[src/rtl/flexcounter_multi.sv]
// NUM_CH independent up/down counters sharing one programmable prescaler tick.
// Each channel runs IDLE -> RUN -> (DONE in one-shot mode) with a registered strobe and sticky done flag.
module flexcounter_multi #(
    parameter int NUM_CH     = 4,
    parameter int COUNTSIZE  = 1024,
    parameter int COUNTWIDTH = $clog2(COUNTSIZE),
    parameter int PRESCALE_W = 8
) (
    input  logic                           clk,
    input  logic                           RST,
    input  logic [PRESCALE_W-1:0]          prescale,
    input  logic [NUM_CH-1:0]              enableCounter,
    input  logic [NUM_CH-1:0]              clearCounter,
    input  logic [NUM_CH-1:0]              countDown,
    input  logic [NUM_CH-1:0]              oneShot,
    input  logic [NUM_CH*COUNTWIDTH-1:0]   maxCount,
    output logic [NUM_CH-1:0]              strobe,
    output logic [NUM_CH*COUNTWIDTH-1:0]   count,
    output logic [NUM_CH-1:0]              done
);

    typedef enum logic [1:0] {IDLE, RUN, DONE} state_t;

    logic [PRESCALE_W-1:0] preCnt_q, preCnt_d;
    logic                  anyEnable;
    logic                  tick;

    // >= rather than == so that lowering prescale mid-count never overruns.
    always_comb begin
        anyEnable = |enableCounter;
        tick      = anyEnable && (preCnt_q >= prescale);
        preCnt_d  = (!anyEnable || tick) ? '0 : preCnt_q + PRESCALE_W'(1);
    end

    always_ff @(posedge clk or posedge RST) begin
        if (RST) begin
            preCnt_q <= '0;
        end else begin
            preCnt_q <= preCnt_d;
        end
    end

    for (genvar i = 0; i < NUM_CH; i++) begin : g_ch
        state_t                state_q;
        logic [COUNTWIDTH-1:0] cnt_q;
        logic                  strobe_q;
        logic                  done_q;
        logic [COUNTWIDTH-1:0] maxVal;
        logic [COUNTWIDTH-1:0] startVal;
        logic                  terminal;

        assign maxVal   = maxCount[i*COUNTWIDTH +: COUNTWIDTH];
        assign startVal = countDown[i] ? maxVal : '0;
        // Up mode uses >= so a maxCount lowered below the live count still wraps.
        assign terminal = countDown[i] ? (cnt_q == '0) : (cnt_q >= maxVal);

        always_ff @(posedge clk or posedge RST) begin
            if (RST) begin
                state_q  <= IDLE;
                cnt_q    <= '0;
                strobe_q <= 1'b0;
                done_q   <= 1'b0;
            end else begin
                strobe_q <= 1'b0;
                if (clearCounter[i]) begin
                    state_q <= IDLE;
                    done_q  <= 1'b0;
                    cnt_q   <= startVal;
                end else begin
                    case (state_q)
                        IDLE: begin
                            if (enableCounter[i]) begin
                                state_q <= RUN;
                            end
                        end
                        RUN: begin
                            if (enableCounter[i] && tick) begin
                                if (terminal) begin
                                    strobe_q <= 1'b1;
                                    if (oneShot[i]) begin
                                        state_q <= DONE;
                                        done_q  <= 1'b1;
                                    end else begin
                                        cnt_q <= startVal;
                                    end
                                end else if (countDown[i]) begin
                                    cnt_q <= cnt_q - COUNTWIDTH'(1);
                                end else begin
                                    cnt_q <= cnt_q + COUNTWIDTH'(1);
                                end
                            end
                        end
                        DONE: begin
                            done_q <= 1'b1;
                        end
                        default: begin
                            state_q <= IDLE;
                        end
                    endcase
                end
            end
        end

        assign strobe[i]                          = strobe_q;
        assign done[i]                            = done_q;
        assign count[i*COUNTWIDTH +: COUNTWIDTH]  = cnt_q;
    end

endmodule

[config.mk]
export PLATFORM = asap7
export DESIGN_NAME = flexcounter_multi
export DESIGN_NICKNAME = d
export VERILOG_FILES = /design/src/rtl/flexcounter_multi.sv
export SDC_FILE = /design/constraint.sdc
export NUM_CORES = 1
export LEC_CHECK = 0
export BUFFER_PORTS_ARGS = -buffer_cell BUFx2_ASAP7_75t_R
export CAP_MARGIN = 20
export CORE_MARGIN = 2.5
export CORE_UTILIZATION = 45
export CORNER = BC
export DETAILED_ROUTE_END_ITERATION = 16
export GPL_TIMING_DRIVEN = 0
export PLACE_DENSITY = 0.73
export SYNTH_ARGS = -nofsm -noshare
export SYNTH_HDL_FRONTEND = slang
export SYNTH_SLANG_ARGS = --single-unit
[constraint.sdc]
# times in ps, capacitances in fF
create_clock -name clk -period 290 [get_ports clk]
set_clock_uncertainty 10 [all_clocks]
set_input_delay 14.5 -clock clk [delete_from_list [all_inputs] [get_ports clk]]
set_output_delay 14.5 -clock clk [all_outputs]
set_load 5 [all_outputs]
==> results of run 1 <==
-- logic make-up after synthesis --
logic type                 Yosys count
DFF                                 64
buffers and inverters              151
and+or+nand+nor                    239
adders and majority gates            7
AOI/OAI and AO/OA                  247
xor gates and xnor gates            31
other                                1
-- cells in the mapped netlist, types with 4 or more instances --
cell type / count / share of area, %
AOI21x1: 24 / 3.0
AND3x1: 34 / 3.2
AO32x1: 20 / 2.5
XNOR2x2: 23 / 4.0
NOR3x1: 4 / 0.69
NAND2x1: 21 / 2.0
DFFASRHQNx1: 64 / 26
INVx1: 83 / 3.9
BUFx2: 61 / 4.8
AO21x1: 32 / 3.0
OR4x1: 28 / 3.1
AND4x1: 27 / 3.0
AND2x2: 31 / 2.9
OA22x2: 10 / 1.6
AO211x2: 4 / 1.0
FAx1: 4 / 0.88
OR3x1: 18 / 1.7
AND5x1: 5 / 0.63
OA222x2: 4 / 0.76
OAI22x1: 4 / 0.63
AO22x1: 23 / 3.3
OA211x2: 32 / 4.0
OAI21x1: 23 / 2.9
XOR2x2: 6 / 1.0
OA21x2: 32 / 3.5
AOI22x1: 9 / 1.4
OR2x2: 19 / 1.8
NOR2x1: 39 / 3.7
OR5x1: 8 / 1.0
AOI221x1: 4 / 0.88
AO221x1: 18 / 2.8
-- stage by stage --
step                      setup WS [ps]  instance area, sq um
final                              7.80                   116
after global routing               1.54                   116
after CTS                          6.65                   116
after detailed placement          -8.61                   107
after global placement            -9.99                   107
after floorplan                    11.0                  95.4
-- area by class of cell --
| cell class | count | share of cell area [%] |
|---|---|---|
| Clock buffer | 13 | 1.35 |
| Multi-Input combinational cell | 524 | 51.1 |
| Inverter | 83 | 3.13 |
| Sequential cell | 64 | 20.8 |
| Tie cell | 64 | 2.41 |
| Buffer | 68 | 4.53 |
| Timing Repair Buffer | 220 | 14.0 |
| Tap cell | 104 | 2.61 |
-- metal layers --
metal	vias up	global-route usage, %	wire length (um)
M7	-	0	0
M6	0	0	0
M5	0	2.45	108
M4	79	2.61	261
M3	526	15.1	1150
M2	4553	17.3	894
M1	3230	-	-
-- power by group --
group | switching (W) | internal (W) | total (W)
combinational | 0.000553 | 0.000496 | 0.00105
sequential | 0.0000652 | 0.000349 | 0.000414
clock | 0.000121 | 0.000132 | 0.000253
total | 0.000739 | 0.000977 | 0.00172
-- critical path, stage by stage (launching register included) --
cell,delay (ps)
DFFASRHQNx1,54
OA211x2,36
OA222x2,25
OR2x6,22
AND2x4,16
OR4x1,31
OAI21x1,36
AO221x1,36
-- sequential cells by signal (all words and copies together), names as in the netlist --
name / count
preCnt_q: 8
g_ch.done_q: 4
g_ch.state_q: 8
g_ch.strobe_q: 4
g_ch.cnt_q: 40
-- layout by cell type, fill, tap and decap left out, types with 8 or more instances in the layout --
cell type,instances
BUFx2,278
INVx1,82
DFFASRHQNx1,64
TIEHIx1,64
NOR2x1,39
AND3x1,34
AO21x1,32
OA211x2,32
OA21x2,32
AND2x2,31
OR4x1,28
AND4x1,27
AOI21x1,24
OAI21x1,23
XNOR2x2,23
AO22x1,23
NAND2x1,21
AO32x1,20
OR2x2,19
AO221x1,18
OR3x1,18
OA22x2,10
AOI22x1,9
BUFx4,9
OR5x1,8
-- what timing repair did --
item / CTS / global route
hold buffers: 106 / 0
setup endpoints to repair: 3 / 3
setup buffers: 2 / 0
gates resized for setup: 0 / 1
pin swaps: 1 / 1
hold endpoints to repair: 86 / 0
-- worst min-delay path by stage --
stage | to | slack [ps] | cells past startpoint
after floorplan | g_ch[0].done_q | -1 | 1
after global placement | g_ch[0].done_q | 16 | 2
after detailed placement | g_ch[2].done_q | 16 | 2
after CTS | g_ch[0].state_q[1] | 0.05 | 5
after global routing | g_ch[3].state_q[0] | 0.2 | 5
final | g_ch[3].state_q[0] | 3 | 5
==> run summary, run 1 <==
xor/xnor share of the synthesized area: 5.40%
final non-filler cell total: 1140
io pins: 114
register area: 24.3 sq um
Core Box Area: 201 sq um
RSZ-0062 raised after global routing: false
post-route clock period utilization: 97.3%
WL/cell: 2.12 um
drc violations: 0
Max H-tree Level: 3
Slew Viols, Final: 0
Synth Flop Type: DFFASRHQNx1
dpl cells: 1019
clock buffer depth: 2
reg2reg start: preCnt_q[0]
first-pass GRT wire length: 3.80 mm
via density per instance: 7.36
Compound-Gate Fraction of Synth Area: 33.0%
Reg2Reg Setup Slack: 8 ps
FILL cells: 1170
Critical Path Fanout Max: 10
total power: 0.00172 W
WP data arrival: 306 ps
Adder-Cell Fraction of Synth Area: 1.31%
PortBufs: 111
CTS buffer count: 9
Final ANT Viol Nets: 0
# setup viols final: 0
final wirelength: 2.41 mm
Mean Syn Cell Area: 0.125 sq um
Least-Margin Pin Slew: 128 ps
drt pass-1 iters: 4
GPL Wtd Cong: 0.576
setup_tns: 0 ps
Simple-Gate Fraction of Synth Area: 24.4%
Mapped Cells: 740
multi-input logic area: 59.5 sq um
Tmin final: 282 ps
VDD IR max: 3.93 mV
Antenna diodes: 0
GRT Total Usage: 7.69%
Nets: 1104
max_slew headroom: 60.0%
share of layout cells above drive strength 1: 45.8%
Worst Hold Class: input port to flop
half-perimeter wire length after placement: 1.80 mm
CTS tree: done
final core occ: 57.9%
MaxCap Viol Count: 0
FF+latch count, synth: 64
Die W: 19.4 um
Fmax: 3540 MHz
mapped cell area: 92.7 sq um
initial cell density of the core: 46.1%
worst r2r path cells: 7
critical path endpoint category: flop
drt initial violations: 260
clk sink count: 64
Data required, critical path: 314 ps
Layout area overhead: 25.6%
vias in the first global route: 7571
via count: 8388
sequential share of the synthesized area: 26.2%
critical path class: flop to flop
status: finished clean
worst setup path end: g_ch[0].cnt_q[3]
RR Endpoint: g_ch[0].cnt_q[3]
Root Driver: BUFx4
largest net degree at the start of global routing: 36
main combinational cell family by area after synthesis: compound AO/OA/AOI/OAI gates
yosys warns: 1
PwrDens: 14700 nW/um^2
post-synthesis cell type count: 46
worst-skew pair later-pin latency: 48 ps
Die Ht: 19.4 um
Worst Setup SP: preCnt_q[0]
clock-pin slew on the worst setup and hold paths: 16 ps
HP Start: oneShot[3]
Leak: 62.2 nW
Hold Fails Final Rpt: 0
Hold WS: 2.64 ps
GRT overflow: 0
crit path launch type: flop
FFs w/ async S/R, synth: 100%
site row count: 52
area of the die: 374 sq um
(Power assumes the default switching activity.)
==> run 2, diff against run 1 <==
==> constraint.sdc (replaced) <==
# times in ps, capacitances in fF
create_clock -name clk -period 310 [get_ports clk]
set_clock_uncertainty 10 [all_clocks]
set_input_delay 15.5 -clock clk [delete_from_list [all_inputs] [get_ports clk]]
set_output_delay 15.5 -clock clk [all_outputs]
set_load 5 [all_outputs]
==> run 2 against run 1 <==
Effect of this change:
- count of clock-buffer cells in the layout stayed put
- routed wire length is 0.62% lower
- via count up 0.12%
==> run summary, run 2 (synthesis results as in run 1) <==
Tmin final: 299 ps
cells along the critical path: OA211x2, OA222x2, OR2x6, AND2x4, OR4x1, BUFx6f, OAI21x1, AO221x1
CTS buffer count: 9
GRT Total Usage: 7.65%
critical path endpoint category: flop
CP bufs+invs: 1
most frequent cells in the layout: 275 x BUFx2, 82 x INVx1, 64 x DFFASRHQNx1, 64 x TIEHIx1, 39 x NOR2x1
vias in the first global route: 7540
area of the die: 374 sq um
post_cts resized: 0
Hold Fails Final Rpt: 0
register bank with the most flops: g_ch.cnt_q
site row count: 52
max FFs per register: 40
status: finished clean
io pins: 114
largest net degree at the start of global routing: 36
CTS tree: done
Leak: 61.8 nW
via density per instance: 7.41
GPL Wtd Cong: 0.576
Fmax: 3350 MHz
Layout area overhead: 25.1%
commonest non-fill, non-tap cell in the layout: BUFx2
Final ANT Viol Nets: 0
Hold WS: 2.77 ps
post-route clock period utilization: 96.4%
critical path class: flop to flop
# setup viols final: 0
Nets: 1098
Slew Viols, Final: 0
CP delay by family, top: compound AO/OA/AOI/OAI gates
GRT overflow: 0
Least-Margin Pin Slew: 132 ps
max_slew headroom: 58.8%
drt pass-1 iters: 4
critical path's largest stage delay: 54 ps
Data required, critical path: 334 ps
drt initial violations: 262
half-perimeter wire length after placement: 1.80 mm
MaxCap Viol Count: 0
WP data arrival: 323 ps
via count: 8398
PwrDens: 13800 nW/um^2
final core occ: 57.7%
worst-skew pair later-pin latency: 47 ps
setup_tns: 0 ps
crit path launch type: flop
Die Ht: 19.4 um
initial cell density of the core: 46.1%
clock-pin slew on the worst setup and hold paths: 15 ps
Core Box Area: 201 sq um
RSZ-0062 raised after global routing: false
clock buffer depth: 2
Critical Path Fanout Max: 10
VDD IR max: 3.66 mV
Max H-tree Level: 3
Worst Hold Class: input port to flop
Die W: 19.4 um
WL/cell: 2.12 um
final wirelength: 2.40 mm
drc violations: 0
PortBufs: 111
CP max-delay cell: DFFASRHQNx1
Root Driver: BUFx4
share of layout cells above drive strength 1: 45.5%
clk sink count: 64
Antenna diodes: 0
first-pass GRT wire length: 3.78 mm
Largest regs: g_ch.cnt_q: 40 flops, g_ch.state_q: 8 flops, preCnt_q: 8 flops
-- run 2: cell types whose count changed in the layout (fill, tap and decap cells not counted) --
cell   before  now
BUFx3       6    3
BUFx2     278  275
-- run 2: stage by stage --
| stage | instance area [sq um] | setup slack, ps | cells | power (W) |
|---|---|---|---|---|
| global placement | 107 | 10.0 | 1018 | 0.00133 |
| CTS | 116 | 10.0 | 1133 | 0.00160 |
| finish | 116 | 11.2 | 1134 | 0.00160 |
| floorplan | 95.4 | 31.0 | 803 | 0.00118 |
| detailed placement | 107 | 11.4 | 1019 | 0.00134 |
| global route | 116 | 4.01 | 1134 | 0.00166 |
-- run 2: area by class of cell --
class | count | area [sq um]
Fill cell | 1179 | 85.0
Multi-Input combinational cell | 524 | 59.5
Sequential cell | 64 | 24.3
Timing Repair Buffer | 214 | 15.8
Buffer | 68 | 5.26
Inverter | 83 | 3.65
Tap cell | 104 | 3.03
Tie cell | 64 | 2.80
Clock buffer | 13 | 1.57
-- run 2: final timing paths --
path | endpoint | slack (ps) | cells after the start | from
setup reg to reg | g_ch[1].cnt_q[4] | 11 | 8 | preCnt_q[0]
setup / recovery | g_ch[1].cnt_q[4] | 11 | 8 | preCnt_q[0]
hold reg to reg | g_ch[2].strobe_q | 41 | 1 | g_ch[2].state_q[1]
min in group asynchronous | g_ch[1].cnt_q[2] | 4 | 4 | RST
hold / removal | g_ch[0].cnt_q[5] | 3 | 5 | maxCount[5]
max in group asynchronous | g_ch[2].cnt_q[2] | 219 | 5 | RST
-- run 2: repair_timing --
action                                 in CTS  in global routing
endpoints found under the hold margin      85                  1
setup buffers                               0                  0
hold buffers                              101                  1
-- run 2: routing by layer --
layer | wire, um | track usage [%]
M7 | 0 | 0
M6 | 0 | 0
M5 | 107 | 2.38
M4 | 257 | 2.62
M3 | 1130 | 15.1
M2 | 900 | 17.2
-- run 2: report_power, final --
part / total, W / switching [W] / internal, W
Sequential: 0.000387 / 0.0000608 / 0.000327
Clock: 0.000238 / 0.000114 / 0.000124
Combinational: 0.000978 / 0.000516 / 0.000462
-- run 2: worst register-to-register path: stages (launching register included) --
cell	delay [ps]
DFFASRHQNx1	54
OA211x2	37
OA222x2	25
OR2x6	22
AND2x4	17
OR4x1	29
BUFx6f	17
OAI21x1	39
AO221x1	37
==> run 3, diff against run 2 <==
--- a/config.mk
+++ b/config.mk
@@ -12,6 +12,7 @@
 export CORNER = BC
 export DETAILED_ROUTE_END_ITERATION = 16
 export GPL_TIMING_DRIVEN = 0
+export HOLD_SLACK_MARGIN = 10.0
 export PLACE_DENSITY = 0.73
 export SYNTH_ARGS = -nofsm -noshare
 export SYNTH_HDL_FRONTEND = slang
==> run 3 against run 2 <==
Effect of this change:
- routed wire length rose by 3.0%
- combinational power barely moved
- first-iteration DRC count fell by 15%
- die area did not move
- core utilization rose by 1.7 points
- clock power barely moved
- non-clock buffer count rose by 46
- fmax fell by 0.56%
- critical path type unchanged
==> run summary, run 3 (synthesis results as in run 1) <==
Nets: 1144
critical path class: flop to flop
reg2reg start: preCnt_q[0]
Root Driver: BUFx4
buffer count from post-CTS setup fixing: 0
multi-input logic area: 59.5 sq um
share of layout cells above drive strength 1: 47.9%
initial cell density of the core: 46.1%
largest net degree at the start of global routing: 31
WL/cell: 2.09 um
WL M2: 926 um
Die Ht: 19.4 um
PwrDens: 13700 nW/um^2
critical path endpoint category: flop
Finished Cell Area: 119 sq um
half-perimeter wire length after placement: 1.80 mm
register bank with the most flops: g_ch.cnt_q
RR Endpoint: g_ch[1].cnt_q[4]
GPL Wtd Cong: 0.576
max FFs per register: 40
Critical Path Fanout Max: 10
clock buffer depth: 2
WP data arrival: 325 ps
Layout area overhead: 28.7%
max_slew headroom: 72.8%
hold worst-path end: g_ch[3].cnt_q[7]
post-route clock period utilization: 96.9%
Worst Hold Class: input port to flop
M3 routed WL: 1.18 mm
clock-pin slew on the worst setup and hold paths: 19 ps
Least-Margin Pin Slew: 87.0 ps
drc violations: 0
Largest regs: g_ch.cnt_q: 40 flops, g_ch.state_q: 8 flops, preCnt_q: 8 flops
Antenna diodes: 0
setup_tns: 0 ps
io pins: 114
PortBufs: 111
Fmax: 3330 MHz
most frequent cells in the layout: 321 x BUFx2, 82 x INVx1, 64 x DFFASRHQNx1, 64 x TIEHIx1, 39 x NOR2x1
Hold-fix buffers, CTS: 148
Core Box Area: 201 sq um
hold path cells: 5
area of the die: 374 sq um
MaxCap Viol Count: 0
Final ANT Viol Nets: 0
via count: 8632
GRT Total Usage: 7.87%
CTS tree: done
Die W: 19.4 um
Slew Viols, Final: 0
M4 Routed Length: 260 um
VDD IR max: 3.69 mV
HP Start: maxCount[37]
CTS buffer count: 9
Data required, critical path: 334 ps
commonest non-fill, non-tap cell in the layout: BUFx2
Leak: 64.0 nW
clk sink count: 64
dpl cell area: 107 sq um
Max H-tree Level: 3
drt initial violations: 224
via density per instance: 7.32
vias in the first global route: 7801
crit path launch type: flop
final wirelength: 2.47 mm
site row count: 52
first-pass GRT wire length: 3.89 mm
worst-skew pair later-pin latency: 48 ps
RSZ-0062 raised after global routing: false
Hold Fails Final Rpt: 0
Reg2Reg Setup Slack: 9 ps
status: finished clean
FILL cells: 1163
post_cts resized: 0
worst r2r path cells: 8
GRT overflow: 0
register area: 24.3 sq um
drt pass-1 iters: 4
Tmin final: 301 ps
# setup viols final: 0
## run 3: how the worst max path moves through the flow
stage,start,endpoint,slack (ps),cells after the start
finish,preCnt_q[0],g_ch[1].cnt_q[4],9,8
floorplan,g_ch[1].cnt_q[0],g_ch[1].cnt_q[8],31,10
detailed placement,preCnt_q[0],g_ch[1].cnt_q[4],11,8
global route,preCnt_q[0],g_ch[1].cnt_q[4],4,8
global placement,preCnt_q[0],g_ch[1].cnt_q[4],10,8
CTS,preCnt_q[0],g_ch[1].cnt_q[4],10,8
## run 3: final cells by class
type | instances | area share (%)
inverter | 83 | 3.06
tie | 64 | 2.35
tap | 104 | 2.54
timing repair buffer | 260 | 16.1
multi-input combinational | 524 | 49.9
clock buffer | 13 | 1.32
buffer | 68 | 4.41
sequential | 64 | 20.3
## run 3: critical path, stage by stage (launching register included)
cell and delay, ps:
DFFASRHQNx1 54, OA211x2 36, OA222x2 25, OR2x6 22
AND2x4 16, OR4x1 29, BUFx6f 17, OAI21x1 38
AO221x1 37
## run 3: metal layers
metal  vias up  track usage [%]  share of wire (%)
M1        3310                -                  -
M2        4724             17.6                 37
M3         515             15.6                 48
M4          83             2.62                 11
M5           0             2.39                4.3
M6           0                0                  0
M7           -                0                  0
## run 3: power breakdown
part,switching (W),internal [W]
clock,0.000115,0.000124
sequential,0.0000612,0.000326
combinational,0.000523,0.000479
total,0.000699,0.000929
## run 3: metrics by stage
stage | util (%) | hold WS, ps | total power, W | instances | setup WS (ps)
6_report | 59.4 | 11.8 | 0.00163 | 1180 | 9.50
3_5_place_dp | 53.2 | 16.6 | 0.00134 | 1019 | 11.4
5_1_grt | 59.4 | 11.2 | 0.00168 | 1180 | 3.84
3_3_place_gp | 53.0 | 16.8 | 0.00133 | 1018 | 10.0
4_1_cts | 59.4 | 10.1 | 0.00163 | 1180 | 10.0
2_1_floorplan | - | -0.471 | 0.00118 | 803 | 31.0
